[config.mk]
export PLATFORM = ihp-sg13g2
export DESIGN_NAME = int_divider
export DESIGN_NICKNAME = d
export VERILOG_FILES = /design/src/rtl/int_divider.sv
export SDC_FILE = /design/constraint.sdc
export NUM_CORES = 1
export LEC_CHECK = 0
export BUFFER_PORTS_ARGS = -buffer_cell sg13g2_buf_2
export CAP_MARGIN = 20
export CORE_UTILIZATION = 35
export DETAILED_ROUTE_END_ITERATION = 10
export PLACE_DENSITY = 0.59
export SYNTH_ARGS = -nofsm -noshare
export SYNTH_HDL_FRONTEND = slang
export SYNTH_SLANG_ARGS = --single-unit
[constraint.sdc]
create_clock -name clk -period 6.57 [get_ports clk]
set_input_delay 0.657 -clock clk [delete_from_list [all_inputs] [get_ports clk]]
set_output_delay 0.657 -clock clk [all_outputs]
set_load 0.005 [all_outputs]
[src/rtl/int_divider.sv]
// int_divider: multi-cycle restoring integer divider, one quotient bit per cycle.
// Signed operands are divided as magnitudes, and the signs are applied in a final
// fix-up cycle. Quotient goes to lo and remainder goes to hi. Divide-by-zero
// returns lo = all ones and hi = the raw dividend.
module int_divider #(
    parameter int W = 32
) (
    input  logic         clk,
    input  logic         reset,
    input  logic         int_exe,
    input  logic         signed_op,
    input  logic [W-1:0] dividend,
    input  logic [W-1:0] divisor,
    output logic         intdiv_ready,
    output logic [W-1:0] lo,
    output logic [W-1:0] hi,
    output logic         div_zero
);

    localparam int CW = (W > 2) ? $clog2(W) : 1;

    typedef enum logic [1:0] {
        IDLE = 2'd0,
        CALC = 2'd1,
        FIX  = 2'd2
    } state_t;

    state_t         state, state_nxt;
    logic [CW-1:0]  cnt;
    logic [W-1:0]   rem;       // partial remainder
    logic [W-1:0]   quo;       // dividend magnitude shifting out, quotient shifting in
    logic [W-1:0]   dvsr;      // divisor magnitude
    logic [W-1:0]   dvd_raw;   // original dividend bits, returned in hi on divide-by-zero
    logic           neg_q;     // quotient needs negation (operand signs differ)
    logic           neg_r;     // remainder needs negation (dividend negative)
    logic           dz;        // divisor was zero

    logic           start;
    logic [W-1:0]   dvd_mag, dvs_mag;
    logic [W:0]     shifted, trial;

    assign start = (state == IDLE) && int_exe;

    // Operand magnitudes and the restoring trial subtraction (W+1 bits wide so the
    // borrow acts as the sign). Negating MIN gives 2^(W-1) as an unsigned value.
    always_comb begin
        dvd_mag = (signed_op && dividend[W-1]) ? (~dividend + 1'b1) : dividend;
        dvs_mag = (signed_op && divisor[W-1])  ? (~divisor + 1'b1)  : divisor;
        shifted = {rem, quo[W-1]};
        trial   = shifted - {1'b0, dvsr};
    end

    // State register
    always_ff @(posedge clk) begin
        if (reset) state <= IDLE;
        else       state <= state_nxt;
    end

    // Next-state logic: W CALC cycles, then a single FIX cycle
    always_comb begin
        state_nxt = state;
        case (state)
            IDLE:    if (int_exe) state_nxt = CALC;
            CALC:    if (cnt == '0) state_nxt = FIX;
            FIX:     state_nxt = IDLE;
            default: state_nxt = IDLE;
        endcase
    end

    // Datapath: operand capture, shift/subtract iterations, and sign fix-up into lo/hi
    always_ff @(posedge clk) begin
        if (reset) begin
            cnt          <= '0;
            rem          <= '0;
            quo          <= '0;
            dvsr         <= '0;
            dvd_raw      <= '0;
            neg_q        <= 1'b0;
            neg_r        <= 1'b0;
            dz           <= 1'b0;
            intdiv_ready <= 1'b0;
            lo           <= '0;
            hi           <= '0;
            div_zero     <= 1'b0;
        end else begin
            case (state)
                IDLE: begin
                    if (start) begin
                        dvd_raw      <= dividend;
                        neg_q        <= signed_op & (dividend[W-1] ^ divisor[W-1]);
                        neg_r        <= signed_op & dividend[W-1];
                        dz           <= (divisor == '0);
                        quo          <= dvd_mag;
                        dvsr         <= dvs_mag;
                        rem          <= '0;
                        cnt          <= CW'(W - 1);
                        intdiv_ready <= 1'b1;
                    end
                end
                CALC: begin
                    if (!trial[W]) begin
                        rem <= trial[W-1:0];
                        quo <= {quo[W-2:0], 1'b1};
                    end else begin
                        rem <= shifted[W-1:0];
                        quo <= {quo[W-2:0], 1'b0};
                    end
                    if (cnt != '0) cnt <= cnt - 1'b1;
                end
                FIX: begin
                    intdiv_ready <= 1'b0;
                    if (dz) begin
                        lo       <= '1;
                        hi       <= dvd_raw;
                        div_zero <= 1'b1;
                    end else begin
                        lo       <= neg_q ? (~quo + 1'b1) : quo;
                        hi       <= neg_r ? (~rem + 1'b1) : rem;
                        div_zero <= 1'b0;
                    end
                end
                default: ;
            endcase
        end
    end

endmodule

==> flow_metrics.tcl, run 1 <==
set metrics [dict create \
    cts.htree.levels 2 \
    slew_headroom_pct 79.7 \
    setup_violations 0 \
    startpoint_type "flip-flop" \
    grt_pass1_wl_um 88400 \
    arrival_ns 3.64 \
    drv_fanout 0 \
    grt_pass1_vias 12747 \
    nWellTaps 0 \
    dp_hpwl_um 48200 \
    clk_latency_ns 0.31 \
    grt_overflow_total 0 \
    drt_iter0_markers 773 \
    antenna_left 0 \
    critical_path_class "flip-flop to flip-flop" \
    fin_area_um2 28600 \
    numCtsBuffers 31 \
    cts_hold_buf 0 \
    maxSlewViolCount 0 \
    ios 134 \
    ys_dominant_reg_cell "dfrbpq_1" \
    fin_crit_ns 3.46 \
    metal2_length_um 29200 \
    postCtsSetupRepairBufs 0 \
    regArea_um2 9990 \
    nets 2215 \
    fill_cells 4559 \
    hp-start "hi[19]$_SDFFE_PP0P_" \
    leakagePower_nw 2750 \
    clk_pin_slew_worst_paths_ns 0.03 \
    grt_max_degree 9 \
    postSynthCellCount 1856 \
    timing.rr.end "rem[1]$_SDFFE_PP0P_" \
    worstHoldEndpoint "hi[19]$_SDFFE_PP0P_" \
    min-delay-path-class "flip-flop to flip-flop" \
    fmax_mhz 289 \
    max_cap_viol_count 0 \
    routedWlPerCell_um 27.3 \
    drc_errors 0 \
    antenna_found_initial 0 \
    mostFrequentLayoutCell "nand2_1" \
    hold_violations 0 \
    via_per_inst 5.95 \
    fin_skew_ns 0.0131 \
    min_period_over_period_pct 52.7 \
    ys_types 34 \
    powerDensity_nw_per_um2 114 \
    rrSetupSlack_ns 3.11 \
    ir_drop_mv 4.07 \
    vias 12775 \
    worstPathRequired_ns 6.74 \
    cts_tree "built" \
    rows 70 \
    final_layout_size_suffix_gt1_share_pct 8.38 \
    cp_max_fo 8 \
    yosysWarnings 1 \
    status "finished clean" \
    dpl-instance-area_um2 27200 \
    dr.pass1.iters 5 \
    portBuffers 133 \
    ys_seq_area_share_pct 39.5 \
    final_util_pct 40.3 \
    clock-sinks 204 \
    area_delta_synth_final_pct 13.1 \
    end_kind "flip-flop" \
    rsz0062_at_grt "no" \
    gp_congestion 0.505 \
    die-width_um 304 \
    hold-path-cell-count 2 \
    final_cell_mix "282 x nand2_1, 204 x dfrbpq_1, 204 x tiehi" \
    timing.rr.start "quo[31]$_SDFFE_PP0P_" \
    synthesis.area_um2 25300 \
    multiInputGateArea_um2 13000 \
    synth_top_cell_by_area "dfrbpq_1" \
    grt.total_usage_pct 8.09 \
    finalSetupTns_ns 0 \
    postCtsResizedCells 0 \
    routed_wl_um 58700 \
    synth_top_cell_area_share_pct 39.5 \
    synth_area_leaders "dfrbpq_1 39%, nand2_1 8.1%, xnor2_1 6.2%" \
    antennaDiodeCount 0 \
    core-area_um2 71000 \
    worstMarginPinSlew_ns 0.510 \
    die_height_um 304 \
    dr_wl_metal3_um 28200 \
    ys_ff_latch 204 \
    syn_avg_cell_area_um2 13.6 \
    cts_root_buf "buf_8" \
    worst_r2r_path_depth 16 \
    metal4_length_um 1350 \
    initial_core_util_pct 35.7 \
    dieArea_um2 92400 \
    clock_path_buffers 3 \
]
-- critical path, cell delays in order (launching register included) --
cell	delay, ns
dfrbpq_1	0.24
nor2b_2	0.08
a221oi_1	0.20
o21ai_1	0.11
o21ai_1	0.33
a22oi_1	0.30
a21oi_2	0.18
a22oi_1	0.21
a221oi_1	0.24
or4_1	0.16
and4_1	0.23
xnor2_1	0.25
buf_1	0.21
buf_1	0.18
buf_1	0.19
or4_1	0.13
nand4_1	0.09
-- worst max-delay path by stage --
| stage | depth (start not counted) | start | end | slack (ns) |
|---|---|---|---|---|
| global route | 16 | quo[31]$_SDFFE_PP0P_ | rem[4]$_SDFFE_PP0P_ | 2.70 |
| finish | 16 | quo[31]$_SDFFE_PP0P_ | rem[1]$_SDFFE_PP0P_ | 3.11 |
| global placement | 16 | quo[31]$_SDFFE_PP0P_ | rem[3]$_SDFFE_PP0P_ | 3.24 |
| floorplan | 19 | dividend[0] | quo[30]$_SDFFE_PP0P_ | 3.67 |
| detailed placement | 16 | quo[31]$_SDFFE_PP0P_ | rem[1]$_SDFFE_PP0P_ | 3.14 |
| CTS | 16 | quo[31]$_SDFFE_PP0P_ | rem[1]$_SDFFE_PP0P_ | 3.12 |
-- power by group --
group / switching, mW / total [mW] / internal [mW]
Sequential: 0.0512 / 1.82 / 1.77
Combinational: 0.243 / 0.385 / 0.142
Clock: 0.384 / 1.06 / 0.672
-- sequential cells by signal, indices dropped and copies added, names as in the netlist --
signal / count
neg_q: 1
dvsr: 32
neg_r: 1
dvd_raw: 32
intdiv_ready: 1
quo: 32
state: 2
div_zero: 1
rem: 32
lo: 32
cnt: 5
hi: 32
dz: 1
-- logic make-up after synthesis --
kind of cell,count (synthesis),synth area share [%]
xor+xnor,158,9.06
simple gates,794,27.2
mux,2,0.143
flops,204,39.5
other cells,1,0.0287
compound gates,386,15.0
buf+inv,311,9.11
-- per-stage QoR --
| stage | setup WS, ns | std cells | hold slack [ns] | power (mW) |
|---|---|---|---|---|
| floorplan | 3.67 | 2059 | 0.278 | 2.10 |
| global placement | 3.24 | 2114 | 0.286 | 2.21 |
| detailed placement | 3.14 | 2114 | 0.291 | 2.22 |
| CTS | 3.12 | 2148 | 0.299 | 3.27 |
| global route | 2.70 | 2148 | 0.313 | 3.37 |
| finish | 3.11 | 2148 | 0.296 | 3.26 |
-- metal layers --
metal	global-route usage, %	share of wire (%)
Metal2	18.7	50
Metal3	14.0	48
Metal4	0.0737	2.3
Metal5	0	0.0034
-- synth_stat cells, types with 11 or more instances --
library cell,instances
nor3_1,54
buf_2,35
nand3_1,78
nor2_1,162
nand2b_1,39
inv_1,75
a22oi_1,12
or4_1,35
or2_1,11
a21oi_1,158
nor2b_1,39
xor2_1,50
dfrbpq_1,204
and2_1,12
o21ai_1,163
xnor2_1,108
buf_1,188
a21o_1,11
a221oi_1,40
nand2_1,282
nand4_1,37
nor4_1,14
-- cell type report --
class                   instances  area share [%]
inverters                      75            1.43
flip-flops and latches        204            34.9
repair buffers                291            8.22
tie cells                     204            5.17
clock buffers                  33            4.85
clock inverters                 1          0.0380
multi-input cells            1340            45.4
Note: power is estimated with default switching activity, not from simulation.
==> run 2: changes to the inputs <==
==> constraint.sdc (replaced) <==
create_clock -name clk -period 3.5 [get_ports clk]
set_input_delay 0.35 -clock clk [delete_from_list [all_inputs] [get_ports clk]]
set_output_delay 0.35 -clock clk [all_outputs]
set_load 0.005 [all_outputs]
==> run 2 against run 1 <==
  * Routed wire length grew 2.4%
  * Clock skew shrank 0.0040 ns
  * Non-clock buffer count grew 7
  * Highest routed layer unchanged
  * Final cell count grew 0.33%
  * Die area is the same
  * Critical path depth shrank 1
  * Via count grew 0.65%
  * Cell area grew 0.20%
  * Core utilization grew 0.082 points
  * Sequential cell count is the same
  * Sequential share of layout area shrank 0.071 points
==> flow_metrics.tcl, run 2 (synthesis gave the netlist of run 1 again) <==
set metrics [dict create \
    status "finished clean" \
    min-delay-path-class "primary input to flip-flop" \
    postCtsSetupRepairBufs 0 \
    ios 134 \
    clk_latency_ns 0.31 \
    regArea_um2 9990 \
    p_int_mw 4.85 \
    setup_violations 0 \
    switching_share_pct 20.9 \
    ir_drop_mv 7.46 \
    dr.pass1.iters 5 \
    p_clk_share_pct 32.4 \
    startpoint_type "flip-flop" \
    grt.total_usage_pct 8.26 \
    maxSlewViolCount 0 \
    dieArea_um2 92400 \
    cpPeakStageDelay_ns 0.26 \
    rows 70 \
    fill_cells 4619 \
    initial_core_util_pct 35.7 \
    area_delta_synth_final_pct 13.4 \
    max_cap_viol_count 0 \
    fin_cells 2155 \
    critical_path_class "flip-flop to flip-flop" \
    nWellTaps 0 \
    hold_violations 0 \
    drc_errors 0 \
    die_height_um 304 \
    slew_headroom_pct 80.0 \
    drv_fanout 0 \
    worstMarginPinSlew_ns 0.502 \
    clock_path_buffers 3 \
    portBuffers 133 \
    grt_max_degree 9 \
    via_per_inst 5.97 \
    worstHoldEndpoint "dvd_raw[15]$_SDFFE_PP0P_" \
    finalSetupTns_ns 0 \
    min_period_over_period_pct 82.8 \
    grt_overflow_total 0 \
    grt_pass1_wl_um 90500 \
    die-width_um 304 \
    fin_crit_ns 2.90 \
    antennaDiodeCount 0 \
    arrival_ns 3.07 \
    path_cells "buf_1, nand2b_1, a221oi_1, o21ai_1, a22oi_1, a21oi_2, a22oi_1, a221oi_1, or4_1, and4_1, xnor2_1, buf_2, buf_1, or4_1, nand4_1" \
    end_kind "flip-flop" \
    routedWlPerCell_um 27.9 \
    timing.rr.end "rem[3]$_SDFFE_PP0P_" \
    dp_cells 2121 \
    hp-start "dividend[15]" \
    antenna_left 0 \
    dp_hpwl_um 49100 \
    worstPathRequired_ns 3.67 \
    postCtsResizedCells 0 \
    p_sw_mw 1.29 \
    cts_root_buf "buf_8" \
    hold-path-cell-count 3 \
    vias 12858 \
    mostFrequentLayoutCell "nand2_1" \
    clk_pin_slew_worst_paths_ns 0.03 \
    cpMaxStageDelayCell "a22oi_1" \
    rsz0062_at_grt "no" \
    powerDensity_nw_per_um2 214 \
    antenna_found_initial 0 \
    final_cell_mix "282 x nand2_1, 204 x dfrbpq_1, 204 x tiehi" \
    grt_pass1_vias 13003 \
    multiInputGateArea_um2 13000 \
    cts_hold_buf 0 \
    nets 2222 \
    timing.rr.start "rem[10]$_SDFFE_PP0P_" \
    cp_max_fo 8 \
    fin_skew_ns 0.00909 \
    clock-sinks 204 \
    cts_tree "built" \
    numCtsBuffers 31 \
    leakagePower_nw 2730 \
    worst_r2r_path_depth 15 \
    cts.htree.levels 2 \
    drt_iter0_markers 833 \
    final_layout_size_suffix_gt1_share_pct 8.54 \
    pwr-share-comb_pct 11.9 \
    rrSetupSlack_ns 0.60 \
    p_seq_share_pct 55.7 \
    fmax_mhz 345 \
    core-area_um2 71000 \
    gp_congestion 0.501 \
    routed_wl_um 60100 \
]
run 2: worst max-delay path by stage:
stage                                    start              endpoint  cells past startpoint
after floorplan                    dividend[0]  quo[30]$_SDFFE_PP0P_                     19
after global placement             dividend[0]  quo[30]$_SDFFE_PP0P_                     14
after detailed placement           dividend[0]  quo[30]$_SDFFE_PP0P_                     14
after CTS                 quo[31]$_SDFFE_PP0P_   rem[3]$_SDFFE_PP0P_                     16
after global routing      rem[10]$_SDFFE_PP0P_   rem[1]$_SDFFE_PP0P_                     15
final                     rem[10]$_SDFFE_PP0P_   rem[3]$_SDFFE_PP0P_                     15
run 2: layout make-up:
class	instances	area share, %
clock inverters	1	0.0379
inverters	75	1.42
flip-flops and latches	204	34.8
tie cells	204	5.16
clock buffers	33	4.84
repair buffers	298	8.40
multi-input cells	1340	45.3
run 2: per-layer routing:
layer	vias up	global-route usage, %	wire, um
Metal1	6735	-	-
Metal2	5902	19.1	30100
Metal3	213	14.3	28800
Metal4	8	0	1210
Metal5	-	0	36
run 2: worst max-delay path, delay by kind of cell (launching register included):
kind	cells	cell delay, ns
compound gates	6	1.11
simple gates	5	0.74
buf+inv	3	0.52
flops	1	0.22
xor+xnor	1	0.15
run 2: power by group through the flow:
stage / clock, mW / sequential [mW] / combinational [mW]
floorplan: 0 / 3.37 / 0.575
global placement: 0 / 3.44 / 0.716
detailed placement: 0 / 3.44 / 0.723
CTS: 2.01 / 3.42 / 0.727
global route: 2.10 / 3.43 / 0.820
finish: 1.99 / 3.42 / 0.733
run 2: stage by stage:
step           hold slack (ns)  instance area, um2  setup slack, ns  power, mW  utilization [%]
2_1_floorplan            0.278               26800            0.906       3.95                -
3_3_place_gp             0.286               27300            0.675       4.16             38.5
3_5_place_dp             0.290               27300            0.582       4.17             38.5
4_1_cts                  0.197               28700            0.600       6.16             40.4
5_1_grt                  0.188               28700            0.314       6.35             40.4
6_report                 0.228               28700            0.602       6.14             40.4
==> run 3: changes to the inputs <==
--- a/config.mk
+++ b/config.mk
@@ -5,6 +5,7 @@
 export SDC_FILE = /design/constraint.sdc
 export NUM_CORES = 1
 export LEC_CHECK = 0
+export ABC_AREA = 1
 export BUFFER_PORTS_ARGS = -buffer_cell sg13g2_buf_2
 export CAP_MARGIN = 20
 export CORE_UTILIZATION = 35
==> constraint.sdc (replaced) <==
create_clock -name clk -period 2.7 [get_ports clk]
set_input_delay 0.27 -clock clk [delete_from_list [all_inputs] [get_ports clk]]
set_output_delay 0.27 -clock clk [all_outputs]
set_load 0.005 [all_outputs]
==> run 3 against run 2 <==
  * The run now ends with negative setup slack unresolved
  * First-iteration DRC count is 14% lower
  * Maximum frequency shrank 8.4%
  * Worst setup slack got worse by 1.1 ns
  * Register-to-register slack got worse by 1.1 ns
  * Clock power rose by 28%
  * Combinational power grew to 3.7 times the previous value
  * Hold slack worse by 0.070 ns
  * Critical path type unchanged
  * Largest cell class unchanged
==> flow_metrics.tcl, run 3 <==
set metrics [dict create \
    end_kind "flip-flop" \
    switching_share_pct 25.2 \
    dieArea_um2 87100 \
    hold_violations 0 \
    synthesis.area_um2 23700 \
    metal2_length_um 30100 \
    dr_wl_metal3_um 26300 \
    min_period_over_period_pct 117 \
    numCtsBuffers 31 \
    postSynthCellCount 1690 \
    grt_overflow_total 0 \
    regArea_um2 10000 \
    multiInputGateArea_um2 11700 \
    maxSlewViolCount 0 \
    rsz0062_at_grt "yes" \
    cpPeakStageDelay_ns 0.19 \
    arrival_ns 3.35 \
    antenna_found_initial 0 \
    synthXorXnorAreaFrac_pct 6.13 \
    antennaDiodeCount 0 \
    clk_latency_ns 0.31 \
    yosysWarnings 1 \
    ios 134 \
    cp_max_fo 2 \
    fin_skew_ns 0.0106 \
    p_int_mw 7.33 \
    ys_types 36 \
    whs_ns 0.158 \
    antenna_left 0 \
    p_clk_share_pct 25.9 \
    startpoint_type "flip-flop" \
    cts.htree.levels 2 \
    vias 13617 \
    nWellTaps 0 \
    final_cell_mix "552 x buf_1, 249 x a21oi_1, 212 x o21ai_1" \
    setup_violations 48 \
    fin_crit_ns 3.16 \
    grt.total_usage_pct 8.56 \
    worstPathRequired_ns 2.88 \
    synth_top_cell_by_area "dfrbpq_1" \
    final_layout_size_suffix_gt1_share_pct 17.2 \
    synth_compound_area_share_pct 23.5 \
    timing.final.ws_setup_ns -0.462 \
    cpMaxStageDelayCell "dfrbpq_2" \
    dp_hpwl_um 43500 \
    clk_pin_slew_worst_paths_ns 0.03 \
    drv_fanout 0 \
    timing.rr.start "dvsr[1]$_SDFFE_PP0P_" \
    synth_comb_area_leader "compound AO/OA/AOI/OAI gates" \
    clock_path_buffers 3 \
    fin_cells 2537 \
    ir_drop_mv 15.0 \
    cts_hold_buf 0 \
    critPathTopFamily "buffers and inverters" \
    synthSimpleGateAreaFrac_pct 18.1 \
    p_sw_mw 2.47 \
    leakagePower_nw 2340 \
    dr.pass1.iters 5 \
    cp_num_cells 41 \
    p_seq_share_pct 46.2 \
    initial_core_util_pct 35.5 \
    synth_common_cells "284 x a21oi_1, 212 x o21ai_1, 204 x dfrbpq_1" \
    worst_r2r_path_depth 41 \
    violations "negative setup slack" \
    min-delay-path-class "primary input to flip-flop" \
    grt_pass1_wl_um 88400 \
    worst_path_most_repeated_cell "buf_1" \
    rows 68 \
    synth_top_cell_area_share_pct 42.2 \
    drc_errors 0 \
    ys_seq_area_share_pct 42.2 \
    pwr-share-comb_pct 27.9 \
    portBuffers 133 \
    gp_congestion 0.481 \
    slew_headroom_pct 80.5 \
    critical_path_class "flip-flop to flip-flop" \
    fmax_mhz 316 \
    synth_area_leaders "dfrbpq_1 42%, a21oi_1 11%, o21ai_1 8.1%" \
    dp_cells 2219 \
    yosysMostFrequentCell "a21oi_1" \
    max_cap_viol_count 0 \
    hold-path-cell-count 2 \
    metal4_length_um 2520 \
    rrSetupSlack_ns -0.46 \
    worstHoldEndpoint "quo[8]$_SDFFE_PP0P_" \
    die-width_um 295 \
    cts_root_buf "buf_8" \
    synthMuxAreaShare_pct 0 \
    fin_area_um2 31800 \
    grt_pass1_vias 13502 \
    via_per_inst 5.37 \
    hp-start "reset" \
    dpl-instance-area_um2 27400 \
    mostFrequentLayoutCell "buf_1" \
    syn_avg_cell_area_um2 14.0 \
    grt_max_degree 9 \
    ys_dominant_reg_cell "dfrbpq_1" \
    drt_iter0_markers 716 \
    timing.rr.end "rem[1]$_SDFFE_PP0P_" \
    clock-sinks 204 \
    ys_ff_latch 204 \
    area_delta_synth_final_pct 34.1 \
    routedWlPerCell_um 23.2 \
    worstMarginPinSlew_ns 0.490 \
    nets 2604 \
    routed_wl_um 58800 \
    die_height_um 295 \
    cts_tree "built" \
    fill_cells 4089 \
    core-area_um2 66700 \
    status "finished, violations left" \
    crit_buf_inv 35 \
    finalSetupTns_ns -13.19 \
    power.total_mw 9.80 \
    powerDensity_nw_per_um2 309 \
]
-- run 3: worst max-delay path by stage --
stage                         start                    end  slack [ns]
3_3_place_gp             divisor[1]  dvsr[31]$_SDFFE_PP0P_       -0.34
2_1_floorplan   rem[1]$_SDFFE_PP0P_    hi[31]$_SDFFE_PP0P_        0.02
4_1_cts        dvsr[1]$_SDFFE_PP0P_   rem[29]$_SDFFE_PP0P_       -0.27
3_5_place_dp             divisor[1]  dvsr[31]$_SDFFE_PP0P_       -0.37
5_1_grt        dvsr[1]$_SDFFE_PP0P_    rem[1]$_SDFFE_PP0P_       -0.69
6_report       dvsr[1]$_SDFFE_PP0P_    rem[1]$_SDFFE_PP0P_       -0.46
-- run 3: logic make-up after synthesis --
group,after synthesis
compound gates,586
xor+xnor,100
buf+inv,287
flops,204
other cells,1
simple gates,512
-- run 3: power groups by stage --
stage               logic, mW  clock network, mW  registers (mW)
floorplan                1.29                  0            4.50
global placement         1.86                  0            4.56
detailed placement       1.89                  0            4.56
CTS                      2.45               2.57            4.53
global route             3.01               2.69            4.55
finish                   2.73               2.54            4.53
-- run 3: layout make-up --
class / count / share of cell area, %
clock inverter: 1 / 0.0343
inverter: 174 / 3.47
multi-input combinational: 1198 / 37.0
clock buffer: 33 / 4.37
sequential: 204 / 31.5
timing repair buffer: 723 / 19.0
tie: 204 / 4.66
-- run 3: worst reg2reg max path, delay by kind of cell, from the launching register on --
| family | cells | stage delay, ns |
|---|---|---|
| AO/OA/AOI/OAI | 3 | 0.22 |
| flip-flops | 1 | 0.19 |
| AND/OR/NAND/NOR | 2 | 0.12 |
| XOR/XNOR | 1 | 0.12 |
| buffers and inverters | 35 | 2.42 |
-- run 3: per-layer routing --
| metal | track usage (%) | share of wire [%] | vias to the layer above |
|---|---|---|---|
| Metal3 | 13.9 | 45 | 410 |
| Metal5 | 0 | 0 | - |
| Metal1 | - | - | 7254 |
| Metal2 | 20.6 | 51 | 5953 |
| Metal4 | 0.315 | 4.3 | 0 |
-- run 3: through the flow --
step | setup slack (ns) | utilization (%)
finish | -0.462 | 47.6
global route | -0.695 | 47.6
CTS | -0.268 | 46.2
detailed placement | -0.372 | 41.0
global placement | -0.336 | 41.0
floorplan | 0.0197 | -
-- run 3: repair_timing --
item                                    in CTS  in global routing
cloned                                       0                  0
gates resized for setup                     50                113
endpoints found under the setup margin      43                 64
pin swaps                                   33                 73
setup buffers                              247                100
